Note: the PDK is modified. The flow below ran on IHP SG13G2 with a modified .lib file, in which the cells' delays, pin capacitances and power were randomly rescaled. The results are therefore not those of the original IHP SG13G2. The other PDK files (.lef, .gds, wire RC) are unchanged.

$ cat config.mk
export PLATFORM = ihp-sg13g2
export DESIGN_NAME = oe_sort_engine
export DESIGN_NICKNAME = d
export VERILOG_FILES = /design/src/rtl/sort_pkg.sv /design/src/rtl/cmp_swap.sv /design/src/rtl/oe_sort_engine.sv
export SDC_FILE = /design/constraint.sdc
export NUM_CORES = 1
export LEC_CHECK = 0
export CAP_MARGIN = 20
export CORE_MARGIN = 22
export CORE_UTILIZATION = 29
export CTS_BUF_LIST = sg13g2_buf_8
export DETAILED_ROUTE_END_ITERATION = 6
export DONT_BUFFER_PORTS = 1
export GPL_TIMING_DRIVEN = 0
export LIB_FILES = /design/modified/sg13g2_stdcell_typ_1p20V_25C.lib
export MAX_ROUTING_LAYER = Metal4
export PLACE_DENSITY = 0.48
export RECOVER_POWER = 25
export SYNTH_ARGS = -nofsm -noshare
export SYNTH_HDL_FRONTEND = slang
export SYNTH_HIERARCHICAL = 1
export SYNTH_SLANG_ARGS = --single-unit
export TNS_END_PERCENT = 20
$ cat constraint.sdc
create_clock -name clk -period 8.3 [get_ports clk]
set_clock_uncertainty 0.05 [all_clocks]
set_input_delay 0 -clock clk [delete_from_list [all_inputs] [get_ports clk]]
set_output_delay 0 -clock clk [all_outputs]
set_load 0.02 [all_outputs]
$ cat src/rtl/sort_pkg.sv
// Shared types and helpers for the odd-even transposition sorter.
package sort_pkg;

  typedef enum logic [1:0] {
    ST_IDLE = 2'd0,
    ST_SORT = 2'd1,
    ST_DONE = 2'd2
  } state_t;

  // Phase counter must hold values 0..n.
  function automatic int phase_w(input int n);
    return (n < 2) ? 2 : $clog2(n + 1);
  endfunction

  function automatic int elem_lsb(input int i, input int w);
    return i * w;
  endfunction

endpackage

$ cat src/rtl/cmp_swap.sv
// Unsigned compare-exchange cell; lo feeds the lower array index.
module cmp_swap #(
  parameter int W = 8
) (
  input  logic [W-1:0] a,
  input  logic [W-1:0] b,
  input  logic         descend,
  output logic [W-1:0] lo,
  output logic [W-1:0] hi,
  output logic         swapped
);

  // Equal elements never swap, keeping the exchange stable.
  assign swapped = descend ? (a < b) : (a > b);
  assign lo      = swapped ? b : a;
  assign hi      = swapped ? a : b;

endmodule

$ cat src/rtl/oe_sort_engine.sv
// Odd-even transposition sorter, one vector in flight, N phases per vector.
// Optional early termination on two clean phases: define OE_SORT_EARLY_EXIT_EN.
module oe_sort_engine
  import sort_pkg::*;
#(
  parameter int N = 8,
  parameter int W = 8
) (
  input  logic           clk,
  input  logic           rst_n,
  input  logic           in_valid,
  output logic           in_ready,
  input  logic [N*W-1:0] data_in,
  input  logic           descend,
  output logic           out_valid,
  input  logic           out_ready,
  output logic [N*W-1:0] data_out,
  output logic           busy
);

  localparam int PW  = phase_w(N);
  localparam int NE  = N / 2;
  localparam int NO  = (N - 1) / 2;
  localparam int NOW = (NO > 0) ? NO : 1;

  state_t         state;
  logic [PW-1:0]  phase;
  logic           desc_q;
  logic [N*W-1:0] arr;
  logic [N*W-1:0] next_arr;
  logic           phase_swap;
  logic           last_phase;

  wire [N*W-1:0]  even_arr;
  wire [N*W-1:0]  odd_arr;
  wire [NE-1:0]   even_sw;
  wire [NOW-1:0]  odd_sw;

  // Even network: pairs (0,1),(2,3),...
  for (genvar j = 0; j < NE; j++) begin : g_even
    cmp_swap #(.W(W)) u_cs (
      .a       (arr[elem_lsb(2*j, W) +: W]),
      .b       (arr[elem_lsb(2*j+1, W) +: W]),
      .descend (desc_q),
      .lo      (even_arr[elem_lsb(2*j, W) +: W]),
      .hi      (even_arr[elem_lsb(2*j+1, W) +: W]),
      .swapped (even_sw[j])
    );
  end
  if (N % 2 == 1) begin : g_even_tail
    assign even_arr[elem_lsb(N-1, W) +: W] = arr[elem_lsb(N-1, W) +: W];
  end

  // Odd network: pairs (1,2),(3,4),..., element 0 always passes through.
  for (genvar j = 0; j < NO; j++) begin : g_odd
    cmp_swap #(.W(W)) u_cs (
      .a       (arr[elem_lsb(2*j+1, W) +: W]),
      .b       (arr[elem_lsb(2*j+2, W) +: W]),
      .descend (desc_q),
      .lo      (odd_arr[elem_lsb(2*j+1, W) +: W]),
      .hi      (odd_arr[elem_lsb(2*j+2, W) +: W]),
      .swapped (odd_sw[j])
    );
  end
  assign odd_arr[W-1:0] = arr[W-1:0];
  if (N % 2 == 0) begin : g_odd_tail
    assign odd_arr[elem_lsb(N-1, W) +: W] = arr[elem_lsb(N-1, W) +: W];
  end
  if (NO == 0) begin : g_odd_none
    assign odd_sw = '0;
  end

  always_comb begin
    next_arr   = phase[0] ? odd_arr : even_arr;
    phase_swap = phase[0] ? (|odd_sw) : (|even_sw);
  end

`ifdef OE_SORT_EARLY_EXIT_EN
  logic prev_clean;

  // Two consecutive swap-free phases mean every adjacent pair is ordered.
  assign last_phase = (phase == PW'(N - 1)) ||
                      ((phase != '0) && !phase_swap && prev_clean);

  always_ff @(posedge clk or negedge rst_n) begin
    if (!rst_n) begin
      prev_clean <= 1'b0;
    end else if (state == ST_SORT) begin
      prev_clean <= !phase_swap;
    end else begin
      prev_clean <= 1'b0;
    end
  end
`else
  logic unused_phase_swap;

  assign unused_phase_swap = phase_swap;
  assign last_phase        = (phase == PW'(N - 1));
`endif

  always_ff @(posedge clk or negedge rst_n) begin
    if (!rst_n) begin
      state     <= ST_IDLE;
      phase     <= '0;
      desc_q    <= 1'b0;
      arr       <= '0;
      data_out  <= '0;
      in_ready  <= 1'b1;
      out_valid <= 1'b0;
      busy      <= 1'b0;
    end else begin
      case (state)
        ST_IDLE: begin
          if (in_valid) begin
            arr      <= data_in;
            desc_q   <= descend;
            phase    <= '0;
            state    <= ST_SORT;
            in_ready <= 1'b0;
            busy     <= 1'b1;
          end
        end
        ST_SORT: begin
          arr   <= next_arr;
          phase <= phase + PW'(1);
          if (last_phase) begin
            data_out  <= next_arr;
            state     <= ST_DONE;
            busy      <= 1'b0;
            out_valid <= 1'b1;
          end
        end
        ST_DONE: begin
          if (out_ready) begin
            state     <= ST_IDLE;
            out_valid <= 1'b0;
            in_ready  <= 1'b1;
          end
        end
        default: begin
          state     <= ST_IDLE;
          in_ready  <= 1'b1;
          out_valid <= 1'b0;
          busy      <= 1'b0;
        end
      endcase
    end
  end

endmodule
$ cat ihp-sg13g2_excerpts/config.mk
# Excerpt of ihp-sg13g2/config.mk
# A value set with ?= is a default, which the design's own settings replace.
export DONT_USE_CELLS += \
sg13g2_lgcp_1 \
sg13g2_sighold \
sg13g2_slgcp_1 \
sg13g2_dfrbp_2
export IO_PLACER_V ?= Metal2
export IO_PLACER_H ?= Metal3
export CORE_MARGIN ?= 17.5
export PLACE_DENSITY ?= 0.65
export MIN_ROUTING_LAYER    ?= Metal2
export MAX_ROUTING_LAYER    ?= Metal5
$ cat ihp-sg13g2_excerpts/tech.lef
# Excerpt of ihp-sg13g2/lef/sg13g2_tech.lef
LAYER Metal2
  TYPE ROUTING ;
  DIRECTION VERTICAL ;
  PITCH 0.48 ;
  WIDTH 0.20 ;
END Metal2
LAYER Metal3
  TYPE ROUTING ;
  DIRECTION HORIZONTAL ;
  PITCH 0.42 ;
  WIDTH 0.20 ;
END Metal3
LAYER Metal4
  TYPE ROUTING ;
  DIRECTION VERTICAL ;
  PITCH 0.48 ;
  WIDTH 0.20 ;
END Metal4
LAYER Metal5
  TYPE ROUTING ;
  DIRECTION HORIZONTAL ;
  PITCH 0.42 ;
  WIDTH 0.20 ;
END Metal5
# Excerpt of ihp-sg13g2/lef/sg13g2_stdcell.lef
SITE CoreSite
  CLASS CORE ;
  SIZE 0.48 BY 3.78 ;
END CoreSite
$ cat ihp-sg13g2_excerpts/setRC.tcl
# Excerpt of ihp-sg13g2/setRC.tcl
# kohm/um and pF/um, for estimates until the routed wires are extracted.
set_layer_rc -layer Metal2 -resistance 2.53519E-03 -capacitance 1.69121E-04
set_layer_rc -layer Metal3 -resistance 1.54329E-03 -capacitance 1.82832E-04
set_layer_rc -layer Metal4 -resistance 6.31424E-04 -capacitance 1.66454E-04
set_layer_rc -layer Metal5 -resistance 6.84051E-04 -capacitance 8.57431E-05
set_wire_rc -signal -resistance 2.07259E-03 -capacitance 1.73072E-04
set_wire_rc -clock -resistance 2.48603E-03 -capacitance 1.44812E-04
$ cat ihp-sg13g2_excerpts/modified/cells.lib
/* modified .lib: these are not the original PDK's values */
/* Excerpt of the modified library that the flow read. It holds, for a selection of cell families,
   the type with the most instances after synthesis of the first run. It also covers part of the
   worst setup path after synthesis of the first run. Delay tables are given for some arcs of that
   path, cut to the rows and columns near its slews and loads. Of an arc's conditions, only those
   that set its delay on the path are kept. Further tables are examples, with their first few index
   points only. Other cells, attributes and tables are omitted. */
/* /design/modified/sg13g2_stdcell_typ_1p20V_25C.lib (modified) */
library (sg13g2_stdcell_typ_1p20V_25C) {
  delay_model : table_lookup;
  capacitive_load_unit (1,pf);
  leakage_power_unit : "1pW";
  time_unit : "1ns";
  voltage_unit : "1V";
  nom_voltage : 1.2;
  power_lut_template (POWER_7x7ds1) {
    variable_1 : input_transition_time;
    variable_2 : total_output_net_capacitance;
  }
  lu_table_template (TIMING_DELAY_7x7ds1) {
    variable_1 : input_net_transition;
    variable_2 : total_output_net_capacitance;
  }
  power_lut_template (passive_POWER_7x1ds1) {
    variable_1 : input_transition_time;
  }
  cell (sg13g2_a21oi_2) {
    area : 14.5152;
    pin (Y) {
      direction : "output";
      function : "!((A1*A2)+B1)";
      max_capacitance : 0.6;
      timing () {
        related_pin : "A2";
        timing_sense : negative_unate;
        timing_type : combinational;
        cell_fall (TIMING_DELAY_7x7ds1) {
          index_1 ("0.0186, 0.0966");
          index_2 ("0.001, 0.0468, 0.078");
          values ( \
            "0.0651602, 0.22068, 0.323304", \
            "0.109921, 0.280499, 0.383938" \
          );
        }
      }
    }
    pin (A1) {
      direction : "input";
      capacitance : 0.00558052;
    }
    pin (A2) {
      direction : "input";
      capacitance : 0.00583707;
    }
    pin (B1) {
      direction : "input";
      capacitance : 0.00541451;
    }
  }
  cell (sg13g2_a22oi_1) {
    area : 10.8486;
    cell_leakage_power : 99.9828;
    pin (Y) {
      direction : "output";
      function : "!((A1*A2)+(B1*B2))";
      max_capacitance : 0.3;
      internal_power () {
        related_pin : "B2";
        rise_power (POWER_7x7ds1) {
          index_1 ("0.0186, 0.0966");
          index_2 ("0.001, 0.0234, 0.039");
          values ( \
            "0.00253527, 0.00277467, 0.00276312", \
            "0.00227583, 0.00255314, 0.00261233" \
          );
        }
      }
    }
    pin (A1) {
      direction : "input";
      capacitance : 0.00297947;
    }
    pin (A2) {
      direction : "input";
      capacitance : 0.00297186;
    }
    pin (B1) {
      direction : "input";
      capacitance : 0.00291636;
    }
    pin (B2) {
      direction : "input";
      capacitance : 0.00289477;
    }
  }
  cell (sg13g2_and2_1) {
    area : 9.072;
    cell_leakage_power : 81.1899;
    pin (X) {
      direction : "output";
      function : "(A*B)";
      max_capacitance : 0.3;
      timing () {
        related_pin : "A";
        timing_sense : positive_unate;
        timing_type : combinational;
        cell_rise (TIMING_DELAY_7x7ds1) {
          index_1 ("0.0186, 0.0966");
          index_2 ("0.001, 0.0234");
          values ( \
            "0.0868497, 0.176957", \
            "0.129018, 0.220401" \
          );
        }
      }
    }
    pin (A) {
      direction : "input";
      capacitance : 0.0020849;
    }
    pin (B) {
      direction : "input";
      capacitance : 0.00207962;
    }
  }
  cell (sg13g2_buf_1) {
    area : 7.2576;
    cell_leakage_power : 45.23;
    pin (X) {
      direction : "output";
      function : "A";
      max_capacitance : 0.3;
    }
    pin (A) {
      direction : "input";
      capacitance : 0.00201442;
    }
  }
  cell (sg13g2_buf_16) {
    area : 45.36;
    pin (X) {
      direction : "output";
      function : "A";
      max_capacitance : 4.8;
      timing () {
        related_pin : "A";
        timing_sense : positive_unate;
        timing_type : combinational;
        cell_fall (TIMING_DELAY_7x7ds1) {
          index_1 ("0.0186, 0.0966");
          index_2 ("0.001, 0.3744, 0.624");
          values ( \
            "0.0789036, 0.16195, 0.20664", \
            "0.125196, 0.20986, 0.25444" \
          );
        }
      }
    }
    pin (A) {
      direction : "input";
      capacitance : 0.0151744;
    }
  }
  cell (sg13g2_dfrbpq_1) {
    area : 48.9888;
    cell_leakage_power : 285.889;
    pin (Q) {
      direction : "output";
      function : "IQ";
      max_capacitance : 0.3;
      timing () {
        related_pin : "CLK";
        timing_sense : non_unate;
        timing_type : rising_edge;
        cell_rise (TIMING_DELAY_7x7ds1) {
          index_1 ("0.0186, 0.0966, 0.174");
          index_2 ("0.001, 0.0234, 0.039");
          values ( \
            "0.312624, 0.443112, 0.529744", \
            "0.387766, 0.519404, 0.606268", \
            "0.439104, 0.5705, 0.657342" \
          );
        }
      }
    }
    pin (CLK) {
      direction : "input";
      capacitance : 0.00315744;
      internal_power () {
        rise_power (passive_POWER_7x1ds1) {
          index_1 ("0.0186, 0.0966, 0.174");
          values ( \
            "0.00972118, 0.00938124, 0.00940447" \
          );
        }
      }
    }
    pin (D) {
      direction : "input";
      capacitance : 0.00161837;
    }
    pin (RESET_B) {
      direction : "input";
      capacitance : 0.00579879;
    }
    ff (IQ,IQN) {
      clear : "RESET_B'";
      clocked_on : "CLK";
      next_state : "D";
    }
  }
  cell (sg13g2_inv_1) {
    area : 5.4432;
    cell_leakage_power : 51.0326;
    pin (Y) {
      direction : "output";
      function : "!(A)";
      max_capacitance : 0.3;
      timing () {
        related_pin : "A";
        timing_sense : negative_unate;
        timing_type : combinational;
        cell_rise (TIMING_DELAY_7x7ds1) {
          index_1 ("0.0186, 0.0966");
          index_2 ("0.001, 0.0234");
          values ( \
            "0.0300245, 0.123949", \
            "0.0581568, 0.185973" \
          );
        }
      }
    }
    pin (A) {
      direction : "input";
      capacitance : 0.00309685;
    }
  }
  cell (sg13g2_mux2_1) {
    area : 18.144;
    cell_leakage_power : 204.461;
    pin (X) {
      direction : "output";
      function : "(!S*A0)+(S*A1)";
      max_capacitance : 0.3;
      timing () {
        related_pin : "S";
        timing_sense : positive_unate;
        timing_type : combinational;
        when : "(!A0 * A1)";
        cell_fall (TIMING_DELAY_7x7ds1) {
          index_1 ("0.0186, 0.0966, 0.174, 0.3294");
          index_2 ("0.001, 0.0234");
          values ( \
            "0.206721, 0.332537", \
            "0.264955, 0.391206", \
            "0.306914, 0.435734", \
            "0.371344, 0.506622" \
          );
        }
      }
      timing () {
        related_pin : "S";
        timing_sense : negative_unate;
        timing_type : combinational;
        when : "(A0 * !A1)";
        cell_fall (TIMING_DELAY_7x7ds1) {
          index_1 ("0.0186, 0.0966, 0.174, 0.3294, 0.6408");
          index_2 ("0.001, 0.0234");
          values ( \
            "0.264739, 0.390946", \
            "0.328505, 0.454574", \
            "0.369138, 0.494982", \
            "0.427424, 0.553447", \
            "0.512676, 0.638746" \
          );
        }
      }
      internal_power () {
        related_pin : "S";
        rise_power (POWER_7x7ds1) {
          index_1 ("0.0186, 0.0966, 0.174");
          index_2 ("0.001, 0.0234");
          values ( \
            "0.00916754, 0.00955194", \
            "0.00907528, 0.0094402", \
            "0.00904377, 0.00933718" \
          );
        }
      }
    }
    pin (A0) {
      direction : "input";
      capacitance : 0.00255811;
    }
    pin (A1) {
      direction : "input";
      capacitance : 0.00265384;
    }
    pin (S) {
      direction : "input";
      capacitance : 0.00464629;
    }
  }
  cell (sg13g2_nand2b_1) {
    area : 9.072;
    cell_leakage_power : 81.0293;
    pin (Y) {
      direction : "output";
      function : "!(!A_N*B)";
      max_capacitance : 0.3;
    }
    pin (A_N) {
      direction : "input";
      capacitance : 0.00201796;
    }
    pin (B) {
      direction : "input";
      capacitance : 0.00272283;
    }
  }
  cell (sg13g2_nand3b_1) {
    area : 12.7008;
    pin (Y) {
      direction : "output";
      function : "!(!A_N*B*C)";
      max_capacitance : 0.3;
      timing () {
        related_pin : "A_N";
        timing_sense : positive_unate;
        timing_type : combinational;
        cell_rise (TIMING_DELAY_7x7ds1) {
          index_1 ("0.0966, 0.174, 0.3294");
          index_2 ("0.001, 0.0234, 0.039");
          values ( \
            "0.0954148, 0.165858, 0.212814", \
            "0.11835, 0.18927, 0.236289", \
            "0.15099, 0.223606, 0.270205" \
          );
        }
      }
    }
    pin (A_N) {
      direction : "input";
      capacitance : 0.0020003;
    }
    pin (B) {
      direction : "input";
      capacitance : 0.00267578;
    }
    pin (C) {
      direction : "input";
      capacitance : 0.00269086;
    }
  }
  cell (sg13g2_nor2_1) {
    area : 7.2576;
    cell_leakage_power : 41.4618;
    pin (Y) {
      direction : "output";
      function : "!(A+B)";
      max_capacitance : 0.3;
    }
    pin (A) {
      direction : "input";
      capacitance : 0.00252376;
    }
    pin (B) {
      direction : "input";
      capacitance : 0.00242282;
    }
  }
  cell (sg13g2_nor2b_2) {
    area : 12.7008;
    pin (Y) {
      direction : "output";
      function : "!(A+!B_N)";
      max_capacitance : 0.6;
      timing () {
        related_pin : "B_N";
        timing_sense : positive_unate;
        timing_type : combinational;
        cell_rise (TIMING_DELAY_7x7ds1) {
          index_1 ("0.174, 0.3294, 0.6408");
          index_2 ("0.001, 0.0468, 0.078");
          values ( \
            "0.293588, 0.575804, 0.762203", \
            "0.370315, 0.65584, 0.842318", \
            "0.476479, 0.771321, 0.957835" \
          );
        }
      }
    }
    pin (A) {
      direction : "input";
      capacitance : 0.00470747;
    }
    pin (B_N) {
      direction : "input";
      capacitance : 0.00222479;
    }
  }
  cell (sg13g2_o21ai_1) {
    area : 9.072;
    cell_leakage_power : 92.4472;
    pin (Y) {
      direction : "output";
      function : "!((A1+A2)*B1)";
      max_capacitance : 0.3;
      timing () {
        related_pin : "A1";
        timing_sense : negative_unate;
        timing_type : combinational;
        cell_rise (TIMING_DELAY_7x7ds1) {
          index_1 ("0.0186, 0.0966");
          index_2 ("0.001, 0.0234, 0.039");
          values ( \
            "0.0795414, 0.266116, 0.393871", \
            "0.113464, 0.304678, 0.43277" \
          );
        }
      }
    }
    pin (A1) {
      direction : "input";
      capacitance : 0.00343898;
    }
    pin (A2) {
      direction : "input";
      capacitance : 0.00340741;
    }
    pin (B1) {
      direction : "input";
      capacitance : 0.00327382;
    }
  }
  cell (sg13g2_or2_1) {
    area : 9.072;
    cell_leakage_power : 48.2559;
    pin (X) {
      direction : "output";
      function : "(A+B)";
      max_capacitance : 0.3;
      timing () {
        related_pin : "A";
        timing_sense : positive_unate;
        timing_type : combinational;
        cell_rise (TIMING_DELAY_7x7ds1) {
          index_1 ("0.0186, 0.0966");
          index_2 ("0.001, 0.0234, 0.039");
          values ( \
            "0.072713, 0.15782, 0.213848", \
            "0.120654, 0.206436, 0.262533" \
          );
        }
      }
    }
    pin (A) {
      direction : "input";
      capacitance : 0.00246875;
    }
    pin (B) {
      direction : "input";
      capacitance : 0.00229712;
    }
  }
  cell (sg13g2_xor2_1) {
    area : 14.5152;
    cell_leakage_power : 77.6231;
    pin (X) {
      direction : "output";
      function : "(A^B)";
      max_capacitance : 0.3;
      timing () {
        related_pin : "A";
        timing_sense : non_unate;
        timing_type : combinational;
        cell_rise (TIMING_DELAY_7x7ds1) {
          index_1 ("0.0186, 0.0966");
          index_2 ("0.001, 0.0234, 0.039");
          values ( \
            "0.0933747, 0.303161, 0.446842", \
            "0.13887, 0.35579, 0.499939" \
          );
        }
      }
    }
    pin (A) {
      direction : "input";
      capacitance : 0.00494093;
    }
    pin (B) {
      direction : "input";
      capacitance : 0.00441662;
    }
  }
}
(results with the modified .lib)
The excerpt's cells in the synthesized netlist of the first run
cells by type
  library cell      count  total area (µm²)
  mux2_1            209    3,792.1
  dfrbpq_1          138    6,760.5
  a22oi_1           135    1,464.6
  o21ai_1           74     671.3
  nand2b_1          51     462.7
  inv_1             32     174.2
  buf_1             27     196.0
  nor2_1            24     174.2
  nand3b_1          22     279.4
  a21oi_2           21     304.8
  xor2_1            21     304.8
  buf_16            11     499.0
  nor2b_2           7      88.9
  or2_1             2      18.1
  and2_1            1      9.1
  other types (15)  173    2,364.2
  total             948    17,563.7

Cell delays on the worst setup path before layout of the first run
OpenSTA, ideal clock, no wires.

launch
  path kind = register to register
  launch clock arrival = 0.0000 ns

arc by arc
  library cell  timing arc  edge in and out  slew at the input (ns)  fanout  load (pF)  cell delay (ns)  arrival at the output (ns)
  dfrbpq_1      CLK -> Q    rise -> rise     0.0000                  10      0.0286     0.4538           0.4538
  nor2b_2       B_N -> Y    rise -> rise     0.2479                  2       0.0076     0.3708           0.8246
  nand3b_1      A_N -> Y    rise -> rise     0.1555                  2       0.0084     0.1363           0.9609
  a21oi_2       A2 -> Y     rise -> fall     0.0752                  2       0.0054     0.1137           1.0745
  a221oi_1      A2 -> Y     fall -> rise     0.0866                  1       0.0047     0.2849           1.3595
  mux2_1        S -> X      rise -> fall     0.2116                  1       0.0075     0.4197           1.7792
  buf_8         A -> X      fall -> fall     0.1317                  6       0.0379     0.1561           1.9353
  buf_16        A -> X      fall -> fall     0.0421                  9       0.0414     0.1019           2.0371
  mux2_1        S -> X      fall -> fall     0.0306                  1       0.0026     0.2248           2.2619
  mux2_1        A1 -> X     fall -> fall     0.0805                  2       0.0054     0.2619           2.5238
  mux2_1        A1 -> X     fall -> fall     0.0828                  1       0.0016     0.2391           2.7629

at the end point
  data arrival time = 2.7629 ns
  data required time = 7.9800 ns
  path slack = 5.2171 ns

(results with the modified .lib)
==> results.py, run 1 <==
metrics = {
    "route": {
        "dr.pass1.iters": 5,
        "vias": 8413,
        "wire_per_inst_um": 40.7,
        "drc": 0,
        "drt_iter0_drc": 430,
        "ant_nets": 0,
        "viasPerCell": 6.98,
        "routed_wl_um": 49100,
    },
    "synth": {
        "ys.flop_type": "dfrbpq_1",
        "synth.area.top_cells": "dfrbpq_1 (38%), mux2_1 (22%), a22oi_1 (8.3%), mux2_2 (4.0%), o21ai_1 (3.8%)",
        "syn-cell-area_um2": 17600,
        "syn_inst": 948,
        "ys_warn_count": 10,
        "yosys-top-cells-count": "mux2_1 (209), dfrbpq_1 (138), a22oi_1 (135)",
        "synth_top_area_frac": 0.385,
        "synth_area_leader_cell": "dfrbpq_1",
        "ys_ff_latch": 138,
        "synth_nets": 1017,
        "yosysSeqAreaShare": 0.385,
        "synth.avg_cell_area_um2": 18.5,
        "yosysMostFrequentCell": "mux2_1",
        "ys_types": 30,
    },
    "timing": {
        "finalSetupTns_ns": 0,
        "grt_setup_unrepaired": "no",
        "drv_fanout": 1,
        "setup_ws_ns": 4.35,
        "fmax_mhz": 253,
        "hold_ws_ns": -0.169,
        "hold_violations": 58,
        "min_period_over_period": 0.476,
        "final_max_slew_viol_count": 0,
        "fin_crit_ns": 3.95,
        "max-slew-margin-rel": 0.817,
        "worst_slew_pin_slew_ns": 0.458,
        "setup_violations": 0,
    },
    "setup_path": {
        "r2r_slack_ns": 4.35,
        "endpoint_kind": "flip-flop",
        "critical_path_class": "flip-flop to flip-flop",
        "cp_top_family": "multiplexers",
        "r2r_cells": 12,
        "max_stage_delay_ns": 0.46,
        "path_buf_inv": 4,
        "critPathLaunchType": "flip-flop",
        "cp_max_fo": 8,
        "crit_arrival_ns": 4.04,
        "timing.rr.end": "data_out[38]",
        "crit_top_cell": "mux2_1",
        "timing.rr.start": "arr[37]",
        "worstPathRequired_ns": 8.39,
        "path_cells": "buf_1 -> nor2b_2 -> nand3b_1 -> a21oi_2 -> a221oi_1 -> mux2_1 -> buf_8 -> buf_16 -> buf_1 -> mux2_1 -> mux2_1 -> mux2_1",
        "slowest_stage": "mux2_1",
    },
    "cells_and_area": {
        "area_growth_pct": 18.9,
        "post-route-util": 0.351,
        "insertedDiodeCount": 0,
        "fin_nets": 1267,
        "layoutNonFillerInstCount": 1206,
        "drive_gt1_frac": 0.133,
        "fin_area_um2": 20900,
    },
    "placed_design": {
        "post-place-ws_ns": 4.39,
        "place_area_um2": 18500,
        "placedCellCount": 1071,
        "port_buffers": 0,
        "gp_congestion": 0.650,
        "dp_hpwl_um": 37500,
    },
    "power_and_ir_drop": {
        "p_sw_mw": 1.63,
        "comb_power_share": 0.546,
        "sw_frac_of_total": 0.339,
        "p_per_area_nw_per_um2": 231,
        "internal_power_mw": 3.18,
        "seqPwrFrac": 0.297,
        "vdd_drop_max_mv": 4.08,
        "p_leak_nw": 1330,
        "pwr-share-clk": 0.157,
    },
    "global_route": {
        "use_metal4": 0.000868,
        "grt_max_degree": 107,
        "use_metal2": 0.185,
        "grtUsagemetal3": 0.125,
        "antenna_found_initial": 0,
        "grt_busiest_layer": "Metal2",
        "grt_pass1_wl_um": 71700,
        "grt.total_usage": 0.106,
        "overflow": 0,
        "grt_pass1_vias": 8902,
    },
    "clock_tree": {
        "cts_buffers": 49,
        "cts_resized": 0,
        "cts_root_buf": "buf_8",
        "clkLatencyLatePin_ns": 0.40,
        "cts_tree": "done",
        "clockBufferDepth": 3,
        "clk_pin_slew_worst_paths_ns": 0.04,
        "h-tree-depth": 5,
        "clkSinkCount": 138,
    },
    "floorplan": {
        "die_w_um": 290,
        "start_util": 0.296,
        "chipHeight_um": 290,
        "fp.coreArea_um2": 59500,
        "io_pins": 136,
        "die_area_um2": 84200,
        "num_tap_cells": 0,
        "rows": 64,
    },
    "status": {
        "violations": "hold timing, fanout limit",
        "status": "complete, but fails checks",
    },
    "worst_hold_path": {
        "worstHoldPathType": "input port to asynchronous set/reset pin",
    },
    "run": {
        "drv_cap": 0,
    },
}
[metal layers]
metal | part of all wire | wire length [µm] | vias up
Metal1 | - | - | 4163
Metal2 | 0.51 | 25200 | 4072
Metal3 | 0.46 | 22700 | 178
Metal4 | 0.024 | 1180 | 0
Metal5 | 0 | 0 | -
[final cells by class]
| cell class | instances | area (µm²) |
|---|---|---|
| fill | 3777 | 38600 |
| multi-input combinational | 710 | 9490 |
| sequential | 138 | 6760 |
| timing repair buffer | 199 | 2120 |
| clock buffer | 49 | 1160 |
| buffer | 67 | 1130 |
| inverter | 33 | 185 |
| clock inverter | 10 | 54.4 |
[through the flow]
step,power (mW),hold WS (ns)
final,4.82,-0.169
after global routing,5.10,0.0300
after CTS,4.83,0.0712
after detailed placement,4.03,0.198
after global placement,3.89,0.195
after floorplan,3.40,0.144
[state kept, by name, indices dropped and copies added, names as in the netlist]
name       count
busy           1
desc_q         1
arr           64
phase          4
in_ready       1
state          2
data_out      64
out_valid      1
[logic make-up (layout without fill, tap and decap cells)]
family	Yosys count	after routing	share of synthesized area
buffers and inverters	100	358	0.0748
AO/OA/AOI/OAI	260	260	0.159
multiplexers	244	244	0.256
XOR/XNOR	35	35	0.0289
flip-flops	138	138	0.385
AND/OR/NAND/NOR	171	171	0.0967
[worst max-delay path by stage]
stage / cells past startpoint / endpoint / slack (ns) / start
finish: 12 / data_out[38] / 4.35 / arr[37]
global route: 13 / arr[26] / 4.11 / arr[29]
CTS: 12 / data_out[38] / 4.38 / arr[37]
detailed placement: 12 / data_out[38] / 4.39 / arr[37]
global placement: 10 / data_out[26] / 4.61 / arr[29]
floorplan: 10 / data_out[10] / 5.22 / arr[13]
[power groups by stage]
stage          Combinational, mW  Sequential [mW]  Clock (mW)
2_1_floorplan               1.95             1.45           0
3_3_place_gp                2.28             1.61           0
3_5_place_dp                2.58             1.45           0
4_1_cts                     2.63             1.44       0.759
5_1_grt                     2.84             1.47       0.793
6_report                    2.63             1.43       0.756
[placed cells by master, fill, tap and decap left out, types with 11 or more instances in the layout]
| master | count |
|---|---|
| nand2b_1 | 51 |
| a21oi_1 | 15 |
| nand4_1 | 14 |
| mux2_1 | 209 |
| buf_16 | 11 |
| nand2_1 | 23 |
| buf_8 | 60 |
| o21ai_1 | 74 |
| a221oi_1 | 14 |
| xor2_1 | 21 |
| nand3b_1 | 22 |
| buf_1 | 152 |
| mux2_2 | 35 |
| xnor2_1 | 14 |
| dfrbpq_1 | 138 |
| nor2_1 | 24 |
| buf_2 | 16 |
| a22oi_1 | 135 |
| a21oi_2 | 21 |
| inv_1 | 42 |
| dlygate4sd3_1 | 74 |
[what timing repair did]
action | CTS | global route
hold buffers | 74 | 0
setup buffers | 0 | 0
endpoints found under the hold margin | 80 | 0
(Power assumes the default switching activity.)
==> run 2, diff against run 1 <==
--- a/config.mk
+++ b/config.mk
@@ -5,6 +5,7 @@
 export SDC_FILE = /design/constraint.sdc
 export NUM_CORES = 1
 export LEC_CHECK = 0
+export ABC_AREA = 1
 export CAP_MARGIN = 20
 export CORE_MARGIN = 22
 export CORE_UTILIZATION = 29
@@ -14,7 +15,7 @@
 export GPL_TIMING_DRIVEN = 0
 export LIB_FILES = /design/modified/sg13g2_stdcell_typ_1p20V_25C.lib
 export MAX_ROUTING_LAYER = Metal4
-export PLACE_DENSITY = 0.48
+export PLACE_DENSITY = 0.49
 export RECOVER_POWER = 25
 export SYNTH_ARGS = -nofsm -noshare
 export SYNTH_HDL_FRONTEND = slang
==> constraint.sdc (replaced) <==
create_clock -name clk -period 3.54 [get_ports clk]
set_clock_uncertainty 0.05 [all_clocks]
set_input_delay 0 -clock clk [delete_from_list [all_inputs] [get_ports clk]]
set_output_delay 0 -clock clk [all_outputs]
set_load 0.02 [all_outputs]
(results with the modified .lib)
==> results.py, run 2 <==
metrics = {
    "clock_tree": {
        "cts_buffers": 49,
        "cts_tree": "done",
        "h-tree-depth": 5,
        "clkLatencyLatePin_ns": 0.41,
        "clkSinkCount": 138,
        "cts_root_buf": "buf_8",
        "clk_pin_slew_worst_paths_ns": 0.04,
        "clockBufferDepth": 3,
        "postCtsSetupRepairBufs": 0,
    },
    "floorplan": {
        "num_tap_cells": 0,
        "die_w_um": 308,
        "fp.coreArea_um2": 68900,
        "die_area_um2": 95000,
        "io_pins": 136,
        "rows": 69,
        "start_util": 0.294,
        "chipHeight_um": 308,
    },
    "timing": {
        "worst_slew_pin_slew_ns": 0.572,
        "fmax_mhz": 307,
        "hold_ws_ns": -0.181,
        "max-slew-margin-rel": 0.772,
        "fin_crit_ns": 3.26,
        "grt_setup_unrepaired": "no",
        "min_period_over_period": 0.920,
        "finalSetupTns_ns": 0,
        "drv_fanout": 1,
        "hold_violations": 137,
        "setup_violations": 0,
        "final_max_slew_viol_count": 0,
    },
    "route": {
        "vias": 11700,
        "dr.pass1.iters": 4,
        "wire_per_inst_um": 29.5,
        "drc": 0,
        "viasPerCell": 5.80,
        "ant_nets": 0,
        "drt_iter0_drc": 593,
        "routed_wl_um": 59500,
    },
    "cells_and_area": {
        "fill_cells": 4734,
        "layoutNonFillerInstCount": 2016,
        "fin_nets": 2077,
        "drive_gt1_frac": 0.156,
        "multi_input_area_um2": 11500,
        "final_common_cell": "nand2_1",
        "reg.largest.list": "arr (64), data_out (64), phase (4)",
        "register_area_um2": 6760,
        "mostFrequentLayoutCells": "nand2_1 (719), nand3_1 (352), nand2_2 (172)",
        "insertedDiodeCount": 0,
        "area_growth_pct": 16.4,
    },
    "setup_path": {
        "worstPathRequired_ns": 3.65,
        "critical_path_class": "flip-flop to flip-flop",
        "max_stage_delay_ns": 0.47,
        "critPathLaunchType": "flip-flop",
        "crit_top_cell": "nand2_1",
        "cp_max_fo": 8,
        "slowest_stage": "dlygate4sd3_1",
        "crit_arrival_ns": 3.37,
        "endpoint_kind": "flip-flop",
        "path_cells": "buf_1 -> inv_1 -> nand2_1 -> nand2_1 -> inv_1 -> nand2_2 -> nor2_1 -> nand2_1 -> nand2_1 -> nand2_2 -> nand2_2 -> buf_8 -> buf_1 -> nand2_2 -> nand2_2 -> nand2_1 -> nand3_1 -> nand3_1 -> nand2_1 -> dlygate4sd3_1",
    },
    "synth": {
        "synth.avg_cell_area_um2": 11.5,
        "syn_inst": 1758,
        "syn-cell-area_um2": 20200,
        "ys_warn_count": 10,
        "synth_nets": 1827,
    },
    "placed_design": {
        "gp_congestion": 0.616,
        "port_buffers": 0,
        "placedCellCount": 1884,
        "dp_hpwl_um": 46100,
    },
    "global_route": {
        "grt_pass1_vias": 12000,
        "grt_pass1_wl_um": 88100,
        "grt.total_usage": 0.114,
        "grt_max_degree": 139,
        "antenna_found_initial": 0,
        "overflow": 0,
    },
    "run": {
        "drv_cap": 0,
    },
    "status": {
        "violations": "hold timing, fanout limit",
        "status": "complete, but fails checks",
    },
    "worst_hold_path": {
        "worstHoldPathType": "input port to asynchronous set/reset pin",
    },
}
run 2: worst paths after layout:
kind / slack (ns) / startpoint / cells past startpoint / end
max: 0.28 / arr[11] / 20 / arr[4]
min: -0.18 / rst_n / 0 / data_out[5]
max reg2reg: 0.28 / arr[11] / 20 / arr[4]
min reg2reg: 0.49 / phase[3] / 2 / phase[3]
max in group asynchronous: 3.12 / rst_n / 1 / data_out[4]
min in group clk: 0.13 / in_valid / 6 / arr[6]
run 2: critical path, delay by kind of cell (launching register included):
family / cells / cell delay [ns]
buf+inv: 6 / 1.37
flops: 1 / 0.42
simple gates: 14 / 1.19
run 2: what timing repair did:
item / in CTS / in global routing
gates resized for setup: 0 / 0
hold buffers: 72 / 1
endpoints found under the hold margin: 70 / 1
run 2: routing by layer:
| layer | wire length [µm] | track usage | vias up |
|---|---|---|---|
| Metal1 | - | - | 6094 |
| Metal4 | 1450 | 0.00136 | 0 |
| Metal3 | 26500 | 0.133 | 209 |
| Metal5 | 0 | - | - |
| Metal2 | 31500 | 0.202 | 5380 |
run 2: area by class of cell:
type                    count  area share
multi-input cells        1378       0.488
flip-flops and latches    138       0.287
repair buffers            199      0.0894
clock buffers              49      0.0491
plain buffers              94      0.0475
inverters                 148      0.0365
clock inverters            10     0.00231
run 2: stage by stage:
stage          hold slack [ns]  setup WS [ns]  cell area, µm²   util
4_1_cts                 0.0190          0.306           23500  0.342
3_3_place_gp             0.195          0.959           20200  0.294
5_1_grt                 0.0387         0.0351           23600  0.342
2_1_floorplan            0.130           1.52           20200      -
6_report                -0.181          0.283           23600  0.342
3_5_place_dp             0.195          0.602           21100  0.307
Power of run 2 is left out: the tool's default activity adds up to more than one toggle a clock period on the data nets, which glitch-free logic cannot reach.
